## src/rtl/mips_muldiv_if.sv

```systemverilog
// Issue/result bundle between the EX stage and the HI/LO mul/div unit.
// master: EX-side issuer (start/op/a/b/flush/rd_req/wr_*); slave: mips_muldiv.
interface mips_muldiv_if #(
  parameter int WIDTH = 32
);
  logic             start;
  logic [1:0]       op;
  logic [WIDTH-1:0] a;
  logic [WIDTH-1:0] b;
  logic             flush;
  logic             rd_req;
  logic             wr_hi;
  logic             wr_lo;
  logic [WIDTH-1:0] wr_data;
  logic [WIDTH-1:0] hi;
  logic [WIDTH-1:0] lo;
  logic             busy;
  logic             done;
  logic             div0;
  logic             stall;

  modport master (
    output start, op, a, b, flush,
    output rd_req, wr_hi, wr_lo, wr_data,
    input  hi, lo, busy, done, div0, stall
  );

  modport slave (
    input  start, op, a, b, flush,
    input  rd_req, wr_hi, wr_lo, wr_data,
    output hi, lo, busy, done, div0, stall
  );
endinterface

```

## src/rtl/mips_muldiv.sv

```systemverilog
// Multi-cycle MULT/DIV unit owning HI/LO; one bit per cycle, WIDTH+1 latency.
// Ports: clk, reset (sync, active-low), bus (mips_muldiv_if.slave).
// Define MULDIV_SIGNED_EN to honour op[0] (signed ops); otherwise all unsigned.
module mips_muldiv #(
  parameter int WIDTH = 32,
  parameter int CNT_W = $clog2(WIDTH+1)
) (
  input logic          clk,
  input logic          reset,
  mips_muldiv_if.slave bus
);

  typedef enum logic [1:0] {
    IDLE,
    RUN,
    FIN
  } state_t;

  localparam int W2 = 2 * WIDTH;
  localparam logic [CNT_W-1:0] CNT_INIT = CNT_W'(WIDTH);
  localparam logic [CNT_W-1:0] CNT_ONE  = CNT_W'(1);

  state_t           state_q, state_d;
  logic [CNT_W-1:0] cnt_q, cnt_d;
  logic [W2-1:0]    acc_q, acc_d;
  logic [WIDTH-1:0] rem_q, rem_d;
  logic [WIDTH-1:0] opnd_q, opnd_d;
  logic             is_div_q, is_div_d;
  logic             bzero_q, bzero_d;
  logic [WIDTH-1:0] hi_q, hi_d;
  logic [WIDTH-1:0] lo_q, lo_d;
  logic             busy_q, busy_d;
  logic             done_q, done_d;
  logic             div0_q, div0_d;

  logic             accept;
  logic [WIDTH-1:0] a_mag;
  logic [WIDTH-1:0] b_mag;
  logic [WIDTH:0]   mul_sum;
  logic [WIDTH:0]   div_sh;
  logic [WIDTH:0]   div_diff;
  logic [W2-1:0]    prod_fix;
  logic [WIDTH-1:0] quo_fix;
  logic [WIDTH-1:0] rem_fix;

  // Multiply: upper half accumulates, multiplier shifts out of the low half.
  assign mul_sum = {1'b0, acc_q[W2-1:WIDTH]}
                 + (acc_q[0] ? {1'b0, opnd_q} : '0);

  // Divide: dividend shifts out of acc low half, quotient bits shift in.
  // Bit WIDTH of the difference is the borrow (restore when set).
  assign div_sh   = {rem_q, acc_q[WIDTH-1]};
  assign div_diff = div_sh - {1'b0, opnd_q};

`ifdef MULDIV_SIGNED_EN
  logic a_neg;
  logic b_neg;
  logic neg_q, neg_d;
  logic rneg_q, rneg_d;

  assign a_neg = bus.op[0] & bus.a[WIDTH-1];
  assign b_neg = bus.op[0] & bus.b[WIDTH-1];
  assign a_mag = a_neg ? -bus.a : bus.a;
  assign b_mag = b_neg ? -bus.b : bus.b;

  always_comb begin
    neg_d  = neg_q;
    rneg_d = rneg_q;
    if (accept) begin
      neg_d  = a_neg ^ b_neg;
      rneg_d = a_neg;
    end
  end

  always_ff @(posedge clk) begin
    if (!reset) begin
      neg_q  <= 1'b0;
      rneg_q <= 1'b0;
    end else begin
      neg_q  <= neg_d;
      rneg_q <= rneg_d;
    end
  end

  assign prod_fix = neg_q ? -acc_q : acc_q;
  assign quo_fix  = neg_q ? -acc_q[WIDTH-1:0]
                          : acc_q[WIDTH-1:0];
  // On divide-by-zero rem_q holds |a|; negating by the
  // dividend sign gives back the raw a.
  assign rem_fix  = rneg_q ? -rem_q : rem_q;
`else
  logic unused_op0;

  assign unused_op0 = bus.op[0];
  assign a_mag      = bus.a;
  assign b_mag      = bus.b;
  assign prod_fix   = acc_q;
  assign quo_fix    = acc_q[WIDTH-1:0];
  assign rem_fix    = rem_q;
`endif

  always_comb begin
    state_d  = state_q;
    cnt_d    = cnt_q;
    acc_d    = acc_q;
    rem_d    = rem_q;
    opnd_d   = opnd_q;
    is_div_d = is_div_q;
    bzero_d  = bzero_q;
    hi_d     = hi_q;
    lo_d     = lo_q;
    busy_d   = busy_q;
    done_d   = 1'b0;
    div0_d   = div0_q;
    accept   = 1'b0;

    // MTHI/MTLO land only while idle; a result written later wins.
    if (!busy_q) begin
      if (bus.wr_hi) hi_d = bus.wr_data;
      if (bus.wr_lo) lo_d = bus.wr_data;
    end

    unique case (state_q)
      IDLE: begin
        if (bus.start && !bus.flush) begin
          accept   = 1'b1;
          state_d  = RUN;
          busy_d   = 1'b1;
          cnt_d    = CNT_INIT;
          div0_d   = 1'b0;
          is_div_d = bus.op[1];
          bzero_d  = (bus.b == '0);
          rem_d    = '0;
          opnd_d   = bus.op[1] ? b_mag : a_mag;
          acc_d    = {{WIDTH{1'b0}},
                      (bus.op[1] ? a_mag : b_mag)};
        end
      end
      RUN: begin
        if (bus.flush) begin
          state_d = IDLE;
          busy_d  = 1'b0;
        end else begin
          cnt_d = cnt_q - CNT_ONE;
          if (cnt_q == CNT_ONE) state_d = FIN;
          unique case (1'b1)
            is_div_q: begin
              acc_d[WIDTH-1:0] = {acc_q[WIDTH-2:0],
                                  ~div_diff[WIDTH]};
              rem_d = div_diff[WIDTH] ? div_sh[WIDTH-1:0]
                                      : div_diff[WIDTH-1:0];
            end
            default: begin
              acc_d = {mul_sum, acc_q[WIDTH-1:1]};
            end
          endcase
        end
      end
      FIN: begin
        state_d = IDLE;
        busy_d  = 1'b0;
        if (!bus.flush) begin
          done_d = 1'b1;
          if (is_div_q) begin
            lo_d   = bzero_q ? '1 : quo_fix;
            hi_d   = rem_fix;
            div0_d = bzero_q;
          end else begin
            {hi_d, lo_d} = prod_fix;
          end
        end
      end
      default: begin
        state_d = IDLE;
        busy_d  = 1'b0;
      end
    endcase
  end

  always_ff @(posedge clk) begin
    if (!reset) begin
      state_q  <= IDLE;
      cnt_q    <= '0;
      acc_q    <= '0;
      rem_q    <= '0;
      opnd_q   <= '0;
      is_div_q <= 1'b0;
      bzero_q  <= 1'b0;
      hi_q     <= '0;
      lo_q     <= '0;
      busy_q   <= 1'b0;
      done_q   <= 1'b0;
      div0_q   <= 1'b0;
    end else begin
      state_q  <= state_d;
      cnt_q    <= cnt_d;
      acc_q    <= acc_d;
      rem_q    <= rem_d;
      opnd_q   <= opnd_d;
      is_div_q <= is_div_d;
      bzero_q  <= bzero_d;
      hi_q     <= hi_d;
      lo_q     <= lo_d;
      busy_q   <= busy_d;
      done_q   <= done_d;
      div0_q   <= div0_d;
    end
  end

  assign bus.hi    = hi_q;
  assign bus.lo    = lo_q;
  assign bus.busy  = busy_q;
  assign bus.done  = done_q;
  assign bus.div0  = div0_q;
  assign bus.stall = busy_q & (bus.start | bus.rd_req
                             | bus.wr_hi | bus.wr_lo);

endmodule
```

## src/flat_wrapper.sv

```systemverilog
// flat-port wrapper written by rule: the top's interface ports become plain ports
module mips_muldiv_flat 
#(
  parameter int WIDTH = 32,
  parameter int CNT_W = $clog2(WIDTH+1)
)
  (clk, reset, bus_start, bus_op, bus_a, bus_b, bus_flush, bus_rd_req, bus_wr_hi, bus_wr_lo, bus_wr_data, bus_hi, bus_lo, bus_busy, bus_done, bus_div0, bus_stall);
  mips_muldiv_if #(.WIDTH(WIDTH)) bus_i ();
  input logic clk;
  input logic reset;
  input wire logic [$bits(bus_i.start)-1:0] bus_start;
  input wire logic [$bits(bus_i.op)-1:0] bus_op;
  input wire logic [$bits(bus_i.a)-1:0] bus_a;
  input wire logic [$bits(bus_i.b)-1:0] bus_b;
  input wire logic [$bits(bus_i.flush)-1:0] bus_flush;
  input wire logic [$bits(bus_i.rd_req)-1:0] bus_rd_req;
  input wire logic [$bits(bus_i.wr_hi)-1:0] bus_wr_hi;
  input wire logic [$bits(bus_i.wr_lo)-1:0] bus_wr_lo;
  input wire logic [$bits(bus_i.wr_data)-1:0] bus_wr_data;
  output wire logic [$bits(bus_i.hi)-1:0] bus_hi;
  output wire logic [$bits(bus_i.lo)-1:0] bus_lo;
  output wire logic [$bits(bus_i.busy)-1:0] bus_busy;
  output wire logic [$bits(bus_i.done)-1:0] bus_done;
  output wire logic [$bits(bus_i.div0)-1:0] bus_div0;
  output wire logic [$bits(bus_i.stall)-1:0] bus_stall;
  assign bus_i.start = bus_start;
  assign bus_i.op = bus_op;
  assign bus_i.a = bus_a;
  assign bus_i.b = bus_b;
  assign bus_i.flush = bus_flush;
  assign bus_i.rd_req = bus_rd_req;
  assign bus_i.wr_hi = bus_wr_hi;
  assign bus_i.wr_lo = bus_wr_lo;
  assign bus_i.wr_data = bus_wr_data;
  assign bus_hi = bus_i.hi;
  assign bus_lo = bus_i.lo;
  assign bus_busy = bus_i.busy;
  assign bus_done = bus_i.done;
  assign bus_div0 = bus_i.div0;
  assign bus_stall = bus_i.stall;
  mips_muldiv #(.WIDTH(WIDTH), .CNT_W(CNT_W)) u_core (.clk(clk), .reset(reset), .bus(bus_i));
endmodule
```

## config.mk

```make
export PLATFORM = ihp-sg13g2
export DESIGN_NAME = mips_muldiv_flat
export DESIGN_NICKNAME = d
export VERILOG_FILES = /design/src/rtl/mips_muldiv_if.sv /design/src/rtl/mips_muldiv.sv /design/src/flat_wrapper.sv
export SDC_FILE = /design/constraint.sdc
export NUM_CORES = 1
export LEC_CHECK = 0
export BUFFER_PORTS_ARGS = -buffer_cell sg13g2_buf_4
export CAP_MARGIN = 20
export CORE_ASPECT_RATIO = 0.75
export CORE_MARGIN = 18
export CORE_UTILIZATION = 55
export CTS_BUF_LIST = sg13g2_buf_4 sg13g2_buf_8
export DETAILED_ROUTE_END_ITERATION = 7
export GPL_ROUTABILITY_DRIVEN = 0
export PLACE_DENSITY = 0.77
export SYNTH_ARGS = -nofsm -noshare
export SYNTH_HDL_FRONTEND = slang
export SYNTH_SLANG_ARGS = --single-unit
```

## constraint.sdc

```tcl
create_clock -name clk -period 4.15 [get_ports clk]
set_input_delay 0.83 -clock clk [delete_from_list [all_inputs] [get_ports clk]]
set_output_delay 0.83 -clock clk [all_outputs]
set_load 0.02 [all_outputs]
```

==> results of run 1 <==
path summary, 6_finish.rpt:
check	start	end	slack, ns	cells past startpoint
worst min-delay path	u_core.rem_fix[16]$_SDFFE_PN0P_	u_core.rem_fix[16]$_SDFFE_PN0P_	0.30	2
worst max register to register	u_core.rem_fix[14]$_SDFFE_PN0P_	u_core.rem_fix[27]$_SDFFE_PN0P_	1.03	15
worst min register to register	u_core.rem_fix[16]$_SDFFE_PN0P_	u_core.rem_fix[16]$_SDFFE_PN0P_	0.30	2
worst max-delay path	u_core.rem_fix[14]$_SDFFE_PN0P_	u_core.rem_fix[27]$_SDFFE_PN0P_	1.03	15
worst max-delay path, cell delays in order, from the launching register on:
cell	delay, ns
dfrbpq_1	0.22
buf_1	0.14
nor2b_2	0.17
nor4_2	0.09
a221oi_1	0.19
nand2_1	0.11
and2_1	0.13
a221oi_1	0.28
a22oi_1	0.24
a221oi_1	0.21
nor3_1	0.09
nand3b_1	0.47
buf_1	0.24
nor4_2	0.19
xnor2_1	0.10
o21ai_1	0.09
per-stage QoR:
step | instances | total power [W] | hold WS, ns | utilization [%]
finish | 2532 | 0.00458 | 0.304 | 64.1
global route | 2532 | 0.00473 | 0.318 | 64.1
CTS | 2532 | 0.00458 | 0.305 | 64.1
detailed placement | 2496 | 0.00348 | 0.293 | 62.6
global placement | 2496 | 0.00346 | 0.294 | 62.6
floorplan | 2392 | 0.00326 | 0.272 | -
placed cells by master, fill, tap and decap left out, types with 3 or more instances in the layout:
| master | instances |
|---|---|
| a21o_1 | 23 |
| nand2_1 | 210 |
| mux2_1 | 55 |
| nand2b_1 | 68 |
| or3_1 | 6 |
| and3_1 | 8 |
| nor4_2 | 4 |
| and2_1 | 20 |
| nor3_1 | 64 |
| o21ai_1 | 171 |
| nand3_1 | 68 |
| nor2_1 | 321 |
| buf_8 | 33 |
| dfrbpq_1 | 205 |
| buf_2 | 4 |
| or2_1 | 11 |
| a21oi_1 | 214 |
| a221oi_1 | 55 |
| tiehi | 205 |
| buf_4 | 171 |
| buf_1 | 189 |
| nand3b_1 | 6 |
| a22oi_1 | 79 |
| nand4_1 | 14 |
| or4_1 | 3 |
| nor2b_1 | 93 |
| nor4_1 | 15 |
| xnor2_1 | 95 |
| inv_1 | 95 |
| xor2_1 | 17 |
area by class of cell:
type | instances | area, µm² | share of cell area [%]
multi-input combinational | 1629 | 15700 | 48.4
sequential | 205 | 10000 | 31.0
timing repair buffer | 364 | 3890 | 12.0
tie | 205 | 1490 | 4.59
clock buffer | 33 | 778 | 2.40
inverter | 93 | 508 | 1.57
clock inverter | 3 | 16.3 | 0.0504
registers in the layout (all words and copies together) (netlist names):
| signal | count |
|---|---|
| u_core.bzero_q | 1 |
| u_core.rem_fix | 32 |
| u_core.acc_q | 64 |
| u_core.cnt_q | 6 |
| u_core.bus.hi | 32 |
| u_core.is_div_q | 1 |
| u_core.bus.lo | 32 |
| u_core.opnd_q | 32 |
| u_core.bus.busy | 1 |
| u_core.bus.div0 | 1 |
| u_core.bus.done | 1 |
| u_core.state_q | 2 |
metal layers:
layer	track usage, %	share of wire [%]	vias to the layer above
Metal1	-	-	7970
Metal2	29.2	50	7028
Metal3	19.7	45	571
Metal4	0.432	5.3	4
Metal5	0	0.036	-
power by group through the flow:
stage | Combinational (W) | Sequential, W | Clock (W)
global placement | 0.000622 | 0.00283 | 0
finish | 0.000654 | 0.00281 | 0.00112
floorplan | 0.000427 | 0.00283 | 0
detailed placement | 0.000641 | 0.00284 | 0
CTS | 0.000645 | 0.00281 | 0.00113
global route | 0.000716 | 0.00281 | 0.00121
cell families (layout without fill, tap and decap cells):
family	count (synthesis)	count (layout)	share of synthesized area [%]
compound gates	543	543	19.2
xor+xnor	112	112	5.72
buf+inv	353	493	9.50
flops	205	205	35.3
mux	55	55	3.51
other cells	1	205	0.0255
simple gates	919	919	26.7
==> results by group, run 1 <==
CTS
  • Worst-path clk slew: 0.04 ns
  • H-tree depth: 2
  • Clock buffer depth: 3
  • Hold Buf Count CTS: 0
  • Post-cts resize count: 0
  • Setup Buffers After CTS: 0
  • Root Driver: buf_8
  • Worst-Skew Late Latency: 0.29 ns
  • TritonCTS Sinks: 205
  • Clock buffer count from CTS: 31
  • CTS tree: done

Synth
  • Most frequent cell after synthesis: nor2_1
  • Yosys warns: 1
  • Synth top area share: 35.3%
  • Yosys reg bits: 205
  • Netlist Area Pre-Place: 28,400 µm²
  • Top area cells in the synthesized netlist: dfrbpq_1 (35%), nor2_1 (8.2%), a21oi_1 (6.8%)
  • Dominant synthesized flop cell: dfrbpq_1
  • Instance count of the mapped netlist: 2,188
  • Sequential share of the synthesized area: 35.3%
  • Avg Inst Size Synth: 13.0 µm²
  • Synth area leader: dfrbpq_1
  • Cell variety after synth: 38
  • Top cells by count, synth: nor2_1 (321), a21oi_1 (214), buf_1 (211)

Routing
  • DRC Markers: 0
  • Total number of vias: 15,600
  • DRT Pass-1 Iters: 5
  • Antenna-violating nets left: 0
  • WL final: 65,900 µm
  • WL/cell: 26.0 µm
  • Vias per cell: 6.15
  • Initial drt markers: 973
  • Total Metal4 wirelength after detailed routing: 3500 µm
  • DRT Metal2 WL: 32,600 µm
  • Metal3 Wirelength: 29,700 µm

Place
  • DP HPWL: 54,200 µm
  • Port Buf Inserts: 171
  • Post-Place Worst Slack: 1.08 ns
  • Dpl cell area: 31,600 µm²

Outcome
  • Status: complete, no violations

Timing
  • Slew of the pin with the lowest slew margin: 0.632 ns
  • Final worst-path cycle share: 75.2%
  • Fin. max-slew vios: 0
  • RSZ-0062 raised after global routing: no
  • Worst rel slew slack: 74.8%
  • Max-fanout violation count: 0
  • Post-layout minimum cycle time: 3.12 ns
  • Max frequency: 0.320 GHz
  • Hold Vio Cnt, Final: 0
  • Final worst setup slack: 1.03 ns
  • Clk_skew: 0.0104 ns
  • Setup TNS Final: 0 ns
  • # setup viols final: 0

Global route
  • Gr ovfl total: 0
  • First-pass GRT wire length: 102,000 µm
  • Largest net degree at the start of global routing: 9
  • Initial antenna violation count: 0
  • Vias in the first global route: 15,100
  • Gr usage total: 12.1%

Power
  • Cell area power density: 141 nW/µm²
  • VDD IR max: 4.17 mV
  • Pint: 0.00362 W
  • Switch share: 20.9%
  • Part of the power in combinational logic: 14.3%
  • Reg power frac: 61.3%
  • P_leak: 1290 nW
  • Switching power: 0.000958 W
  • Clock network fraction of total power: 24.4%

Hold path
  • HP Class: reg -> reg

Final layout
  • Area delta synth->final: 14.0%
  • ANT cells: 0
  • Final Instance Area: 32,400 µm²
  • Fill count: 2,659
  • Total Nets Final: 2,634
  • Fraction of layout cells with a size suffix above 1: 8.73%

Floorplanning
  • Num rows: 51
  • Die X: 299 µm
  • Die H: 233 µm
  • Initial core utilization: 56.3%
  • Core Region: 50,500 µm²
  • Die area: 69,500 µm²
  • I/O pins: 173
  • # Taps: 0

Setup path
  • Critical Path Start Type: register
  • Worst path required time: 4.29 ns
  • Setup crit end kind: register
  • Crit path max fanout: 8
  • Critical path class: reg -> reg
  • Worst Path Arrival: 3.26 ns

Flow run
  • Max_cap viols: 0
No activity file was read; power rests on OpenSTA's default activity.
==> run 2, diff against run 1 <==
- clock period: 4.15 -> 2.9 ns (I/O delays scaled with it)
==> run 2 against run 1 <==
Effect of this change:
- setup slack worse by 0.81 ns
- hold slack improved by 0.0013 ns
- via count increased by 1.7%
- maximum frequency grew 17%
- critical path depth shrank 1
- global-route usage is 0.12 points higher
- die area stayed put
- combinational power rose by 46%
- non-clock buffer count is 25 higher
- register-to-register slack got worse by 0.81 ns
- sequential share of layout area fell by 0.21 points
- sequential power is 43% higher
- highest routed layer unchanged
==> results by group, run 2 (synthesized netlist as in run 1, its figures left out) <==
CTS
  • H-tree depth: 2 (unchanged)
  • Worst-path clk slew: 0.04 ns (about the same)
  • Root Driver: buf_8
  • Clock buffer count from CTS: 31 (unchanged)
  • Worst-Skew Late Latency: 0.29 ns (about the same)
  • Clock buffer depth: 3 (unchanged)
  • CTS tree: done
  • Post-cts resize count: 0 (unchanged)
  • TritonCTS Sinks: 205 (unchanged)

Place
  • Post-Place Worst Slack: 0.262 ns (-0.821 ns)
  • DP HPWL: 54,900 µm (+1.3%)
  • Port Buf Inserts: 171 (unchanged)

Timing
  • Slew of the pin with the lowest slew margin: 0.455 ns (-0.177 ns)
  • Setup TNS Final: 0 ns (unchanged)
  • Worst rel slew slack: 81.9% (+7.1 points)
  • # setup viols final: 0 (unchanged)
  • Hold WS: 0.305 ns (+0.00125 ns)
  • RSZ-0062 raised after global routing: no
  • Max frequency: 0.373 GHz (+17%)
  • Hold Vio Cnt, Final: 0 (unchanged)
  • Final worst setup slack: 0.221 ns (-0.808 ns)
  • Final worst-path cycle share: 92.4% (+17 points)
  • Fin. max-slew vios: 0 (unchanged)
  • Clk_skew: 0.00901 ns (-0.00141 ns)
  • Max-fanout violation count: 0 (unchanged)
  • Post-layout minimum cycle time: 2.68 ns (-0.442 ns)

Global route
  • Initial antenna violation count: 0 (unchanged)
  • Largest net degree at the start of global routing: 9 (unchanged)
  • First-pass GRT wire length: 102,000 µm (+0.53%)
  • Gr ovfl total: 0 (unchanged)
  • Vias in the first global route: 15,100 (-0.36%)
  • Gr usage total: 12.2% (+0.12 points)

Setup path
  • Cell mode on critical path: a21o_1
  • CP max-delay cell: nand4_1
  • Worst path required time: 3.07 ns (-1.22 ns)
  • Critical path class: reg -> reg
  • Worst path cell trace: buf_1, a21o_1, nand4_1, nor4_2, nand4_1, nand3_1, a221oi_1, o21ai_1, a21o_1, a21o_1, nor3_1, nor4_2, mux2_1, nand3_1
  • Worst Path Arrival: 2.85 ns (-0.41 ns)
  • Buf/Inv on CP: 1 (-1)
  • CP top delay family: simple AND/OR/NAND/NOR gates
  • Critical Path Start Type: register
  • Crit path max fanout: 6 (-2)
  • Max stage delay on crit path: 0.33 ns (-0.14 ns)
  • Setup crit end kind: register

Floorplanning
  • # Taps: 0 (unchanged)
  • Die H: 233 µm (unchanged)
  • I/O pins: 173 (unchanged)
  • Die X: 299 µm (unchanged)
  • Core Region: 50,500 µm² (unchanged)
  • Num rows: 51 (unchanged)
  • Die area: 69,500 µm² (unchanged)
  • Initial core utilization: 56.3% (unchanged)

Routing
  • Total number of vias: 15,800 (+1.7%)
  • WL final: 66,600 µm (+1.1%)
  • Vias per cell: 6.20 (+0.83%)
  • Antenna-violating nets left: 0 (unchanged)
  • Metal3 Wirelength: 30,000 µm (+0.98%)
  • DRT Pass-1 Iters: 5 (unchanged)
  • DRT Metal2 WL: 33,200 µm (+1.7%)
  • Initial drt markers: 1,045 (+7.4%)
  • Total Metal4 wirelength after detailed routing: 3350 µm (-4.2%)
  • WL/cell: 26.1 µm (+0.20%)
  • DRC Markers: 0 (unchanged)

Outcome
  • Status: complete, no violations

Final layout
  • Commonest cells after routing, fill and taps aside: nor2_1 (321), a21oi_1 (214), nand2_1 (210), buf_1 (209)
  • Commonest non-fill, non-tap cell in the layout: nor2_1
  • Area delta synth->final: 14.7%
  • Fill count: 2,672 (+0.49%)
  • Fraction of layout cells with a size suffix above 1: 8.88% (+0.16 points)
  • Largest register FFs: 64 (unchanged)
  • Post-layout util: 64.6% (+0.43 points)
  • Total Nets Final: 2,659 (+0.95%)
  • ANT cells: 0 (unchanged)
  • Largest Register: u_core.acc_q

Power
  • Final Power: 0.00659 W (+44%)
  • Cell area power density: 202 nW/µm² (+43%)
  • VDD IR max: 10.4 mV (+150%)
  • P_leak: 1280 nW (-1.4%)

Flow run
  • Max_cap viols: 0 (unchanged)

Hold path
  • HP Class: reg -> reg
-- run 2: cell types whose count changed in the layout (fill, tap and decap cells not counted), sizes merged --
| cell | previous run | this run |
|---|---|---|
| inv | 96 | 93 |
| buf | 397 | 423 |
-- run 2: what timing repair did --
item / CTS / global route
endpoints found under the setup margin: 0 / 4
hold endpoints to repair: 0 / 0
setup buffers: 0 / 3
hold buffers: 0 / 0
-- run 2: final cells by class --
cell class                 count  area, µm²  share of cell area (%)
timing repair buffer         389       4100                    12.6
clock buffer                  34        802                    2.46
tie                          205       1490                    4.56
multi-input combinational   1629      15700                    48.1
inverter                      93        508                    1.56
sequential                   205      10000                    30.8
-- run 2: per-layer routing --
layer   track usage [%]  share of wire (%)  up-vias
Metal5                0              0.068        -
Metal4            0.154                5.0        7
Metal3             19.7                 45      586
Metal2             30.1                 50     7213
Metal1                -                  -     8039
-- run 2: path summary, 6_finish.rpt --
check                                                     start                              end  slack [ns]  cells after the start
worst max register to register     u_core.acc_q[0]$_SDFFE_PN0P_    u_core.acc_q[62]$_SDFFE_PN0P_        0.22                     14
worst min-delay path            u_core.rem_fix[16]$_SDFFE_PN0P_  u_core.rem_fix[16]$_SDFFE_PN0P_        0.30                      2
worst max-delay path               u_core.acc_q[0]$_SDFFE_PN0P_    u_core.acc_q[62]$_SDFFE_PN0P_        0.22                     14
worst min register to register  u_core.rem_fix[16]$_SDFFE_PN0P_  u_core.rem_fix[16]$_SDFFE_PN0P_        0.30                      2
-- run 2: report_power, final --
part / switching [W] / internal (W)
logic: 0.000557 / 0.000401
clock network: 0.000746 / 0.000863
registers: 0.0000667 / 0.00395
-- run 2: worst register-to-register path: stages (launching register included) --
cell      delay (ns)
dfrbpq_1        0.26
buf_1           0.18
a21o_1          0.10
nand4_1         0.18
nor4_2          0.18
nand4_1         0.33
nand3_1         0.12
a221oi_1        0.19
o21ai_1         0.20
a21o_1          0.17
a21o_1          0.17
nor3_1          0.07
nor4_2          0.16
mux2_1          0.19
nand3_1         0.04
-- run 2: through the flow --
| stage | std cells | cell area (µm²) |
|---|---|---|
| floorplan | 2392 | 29900 |
| global placement | 2518 | 31800 |
| detailed placement | 2518 | 31800 |
| CTS | 2552 | 32600 |
| global route | 2555 | 32600 |
| finish | 2555 | 32600 |
==> run 3, diff against run 2 <==
- REMOVE_ABC_BUFFERS: unset -> 1
==> run 3 against run 2 <==
Effect of this change:
- maximum frequency barely moved
- critical path depth unchanged
- non-clock buffer count up 5
- sequential power about the same
- setup slack got worse by 0.0012 ns
- clock skew shrank 0.0013 ns
- global-route usage grew 0.28 points
- die area stayed put
==> results by group, run 3 (synthesized netlist as in run 1, its figures left out) <==
Outcome
  • Status: complete, no violations

CTS
  • Worst-Skew Late Latency: 0.28 ns (about the same)
  • CTS tree: done
  • TritonCTS Sinks: 205 (unchanged)
  • Setup Buffers After CTS: 0 (unchanged)
  • Worst-path clk slew: 0.04 ns (about the same)
  • Hold Buf Count CTS: 0 (unchanged)
  • Clock buffer count from CTS: 31 (unchanged)
  • H-tree depth: 2 (unchanged)
  • Root Driver: buf_8
  • Post-cts resize count: 0 (unchanged)
  • Clock buffer depth: 3 (unchanged)

Final layout
  • FF/Latch Area: 10,000 µm² (unchanged)
  • Area delta synth->final: 14.9%
  • Fraction of layout cells with a size suffix above 1: 8.71% (-0.17 points)
  • ANT cells: 0 (unchanged)
  • Commonest non-fill, non-tap cell in the layout: nor2_1
  • Commonest cells after routing, fill and taps aside: nor2_1 (321), buf_1 (218), a21oi_1 (214), nand2_1 (210)
  • Total Nets Final: 2,664 (+0.19%)
  • Largest Register: u_core.acc_q
  • Largest register FFs: 64 (unchanged)
  • Fill count: 2,703 (+1.2%)
  • Post-Layout Cell Count: 2,560 (+0.20%)
  • Footprint of the multi-input gates: 15,700 µm² (unchanged)

Hold path
  • Min-Delay Path Depth: 2 (unchanged)
  • HP Class: reg -> reg

Timing
  • Clk_skew: 0.00773 ns (-0.00127 ns)
  • # setup viols final: 0 (unchanged)
  • Post-layout minimum cycle time: 2.68 ns (+0.00117 ns)
  • Fin. max-slew vios: 0 (unchanged)
  • Max frequency: 0.373 GHz (about the same)
  • Max-fanout violation count: 0 (unchanged)
  • Worst rel slew slack: 77.6% (-4.2 points)
  • RSZ-0062 raised after global routing: no
  • Final worst-path cycle share: 92.4% (about the same)
  • Slew of the pin with the lowest slew margin: 0.560 ns (+0.105 ns)
  • Hold Vio Cnt, Final: 0 (unchanged)

Setup path
  • Worst path required time: 3.06 ns (about the same)
  • CP max-delay cell: dfrbpq_1
  • Max stage delay on crit path: 0.26 ns (-0.07 ns)
  • Critical Path Start Type: register
  • Crit path max fanout: 8 (+2)
  • Worst path cell trace: buf_2, buf_1, nand3b_1, a221oi_1, nand3_1, nand3_1, a221oi_1, o21ai_1, a21o_1, a21o_1, nor3_1, nor4_2, mux2_1, nand3_1
  • Critical path class: reg -> reg
  • Register-to-Register Path Depth: 14 (unchanged)
  • Cell mode on critical path: nand3_1
  • Setup crit end kind: register
  • Worst Path Arrival: 2.84 ns (about the same)

Global route
  • Gr usage total: 12.5% (+0.28 points)
  • Gr ovfl total: 0 (unchanged)
  • Vias in the first global route: 15,300 (+1.7%)
  • Initial antenna violation count: 0 (unchanged)
  • Largest net degree at the start of global routing: 9 (unchanged)
  • First-pass GRT wire length: 104,000 µm (+1.9%)

Floorplanning
  • Die H: 233 µm (unchanged)
  • Num rows: 51 (unchanged)
  • Core Region: 50,500 µm² (unchanged)
  • Die area: 69,500 µm² (unchanged)
  • Die X: 299 µm (unchanged)
  • # Taps: 0 (unchanged)
  • Initial core utilization: 56.3% (unchanged)
  • I/O pins: 173 (unchanged)

Power
  • Cell area power density: 201 nW/µm² (-0.24%)
  • VDD IR max: 4.22 mV (-60%)
  • P_leak: 1270 nW (-0.72%)
  • Final Power: 0.00658 W (-0.14%)

Routing
  • Vias per cell: 6.23 (+0.40%)
  • DRT Pass-1 Iters: 5 (unchanged)
  • DRC Markers: 0 (unchanged)
  • DRT Metal2 WL: 33,100 µm (-0.32%)
  • Metal3 Wirelength: 30,900 µm (+2.8%)
  • Antenna-violating nets left: 0 (unchanged)
  • Total Metal4 wirelength after detailed routing: 3720 µm (+11%)
  • Initial drt markers: 1,156 (+11%)
  • WL/cell: 26.5 µm (+1.5%)
  • Total number of vias: 15,900 (+0.59%)
  • WL final: 67,800 µm (+1.7%)

Place
  • DP HPWL: 55,100 µm (+0.33%)
  • Placed cell count: 2,519 (+0.040%)
  • Port Buf Inserts: 171 (unchanged)

Flow run
  • Max_cap viols: 0 (unchanged)
-- run 3: power breakdown --
group	total, W	internal (W)	switching (W)
sequential	0.00402	0.00395	0.0000646
combinational	0.000941	0.000397	0.000544
clock	0.00162	0.000863	0.000756
total	0.00658	0.00521	0.00136
-- run 3: worst max-delay path: cells and delay by family (launching register included) --
family,cells,cell delay [ns]
buffers and inverters,2,0.34
flip-flops,1,0.26
multiplexers,1,0.19
AO/OA/AOI/OAI,5,0.96
AND/OR/NAND/NOR,6,0.79
-- run 3: area by class of cell --
| cell class | instances | share of cell area [%] |
|---|---|---|
| multi-input cells | 1629 | 48.0 |
| tie cells | 205 | 4.56 |
| flip-flops and latches | 205 | 30.7 |
| clock buffers | 34 | 2.46 |
| repair buffers | 394 | 12.7 |
| inverters | 93 | 1.56 |
-- run 3: through the flow --
stage	worst slack (ns)	TNS, ns	hold WS [ns]	cell area (µm²)	util, %
2_1_floorplan	-1.90	-194.58	0.272	27700	-
3_3_place_gp	0.249	0	0.274	31800	62.9
3_5_place_dp	0.163	0	0.275	31800	62.9
4_1_cts	0.134	0	0.285	32600	64.5
5_1_grt	0.0268	0	0.315	32700	64.6
6_report	0.220	0	0.284	32700	64.6
-- run 3: metal layers --
| metal | GRT usage (%) | part of all wire [%] | vias to the layer above |
|---|---|---|---|
| Metal2 | 30.5 | 49 | 7283 |
| Metal4 | 0.210 | 5.5 | 8 |
| Metal5 | 0 | 0.077 | - |
| Metal1 | - | - | 8029 |
| Metal3 | 20.3 | 46 | 619 |
-- run 3: final timing paths --
kind | start | end | slack (ns)
min reg2reg | u_core.acc_q[61]$_SDFFE_PN0P_ | u_core.acc_q[61]$_SDFFE_PN0P_ | 0.28
min | u_core.acc_q[61]$_SDFFE_PN0P_ | u_core.acc_q[61]$_SDFFE_PN0P_ | 0.28
max reg2reg | u_core.acc_q[0]$_SDFFE_PN0P_ | u_core.acc_q[62]$_SDFFE_PN0P_ | 0.22
max | u_core.acc_q[0]$_SDFFE_PN0P_ | u_core.acc_q[62]$_SDFFE_PN0P_ | 0.22
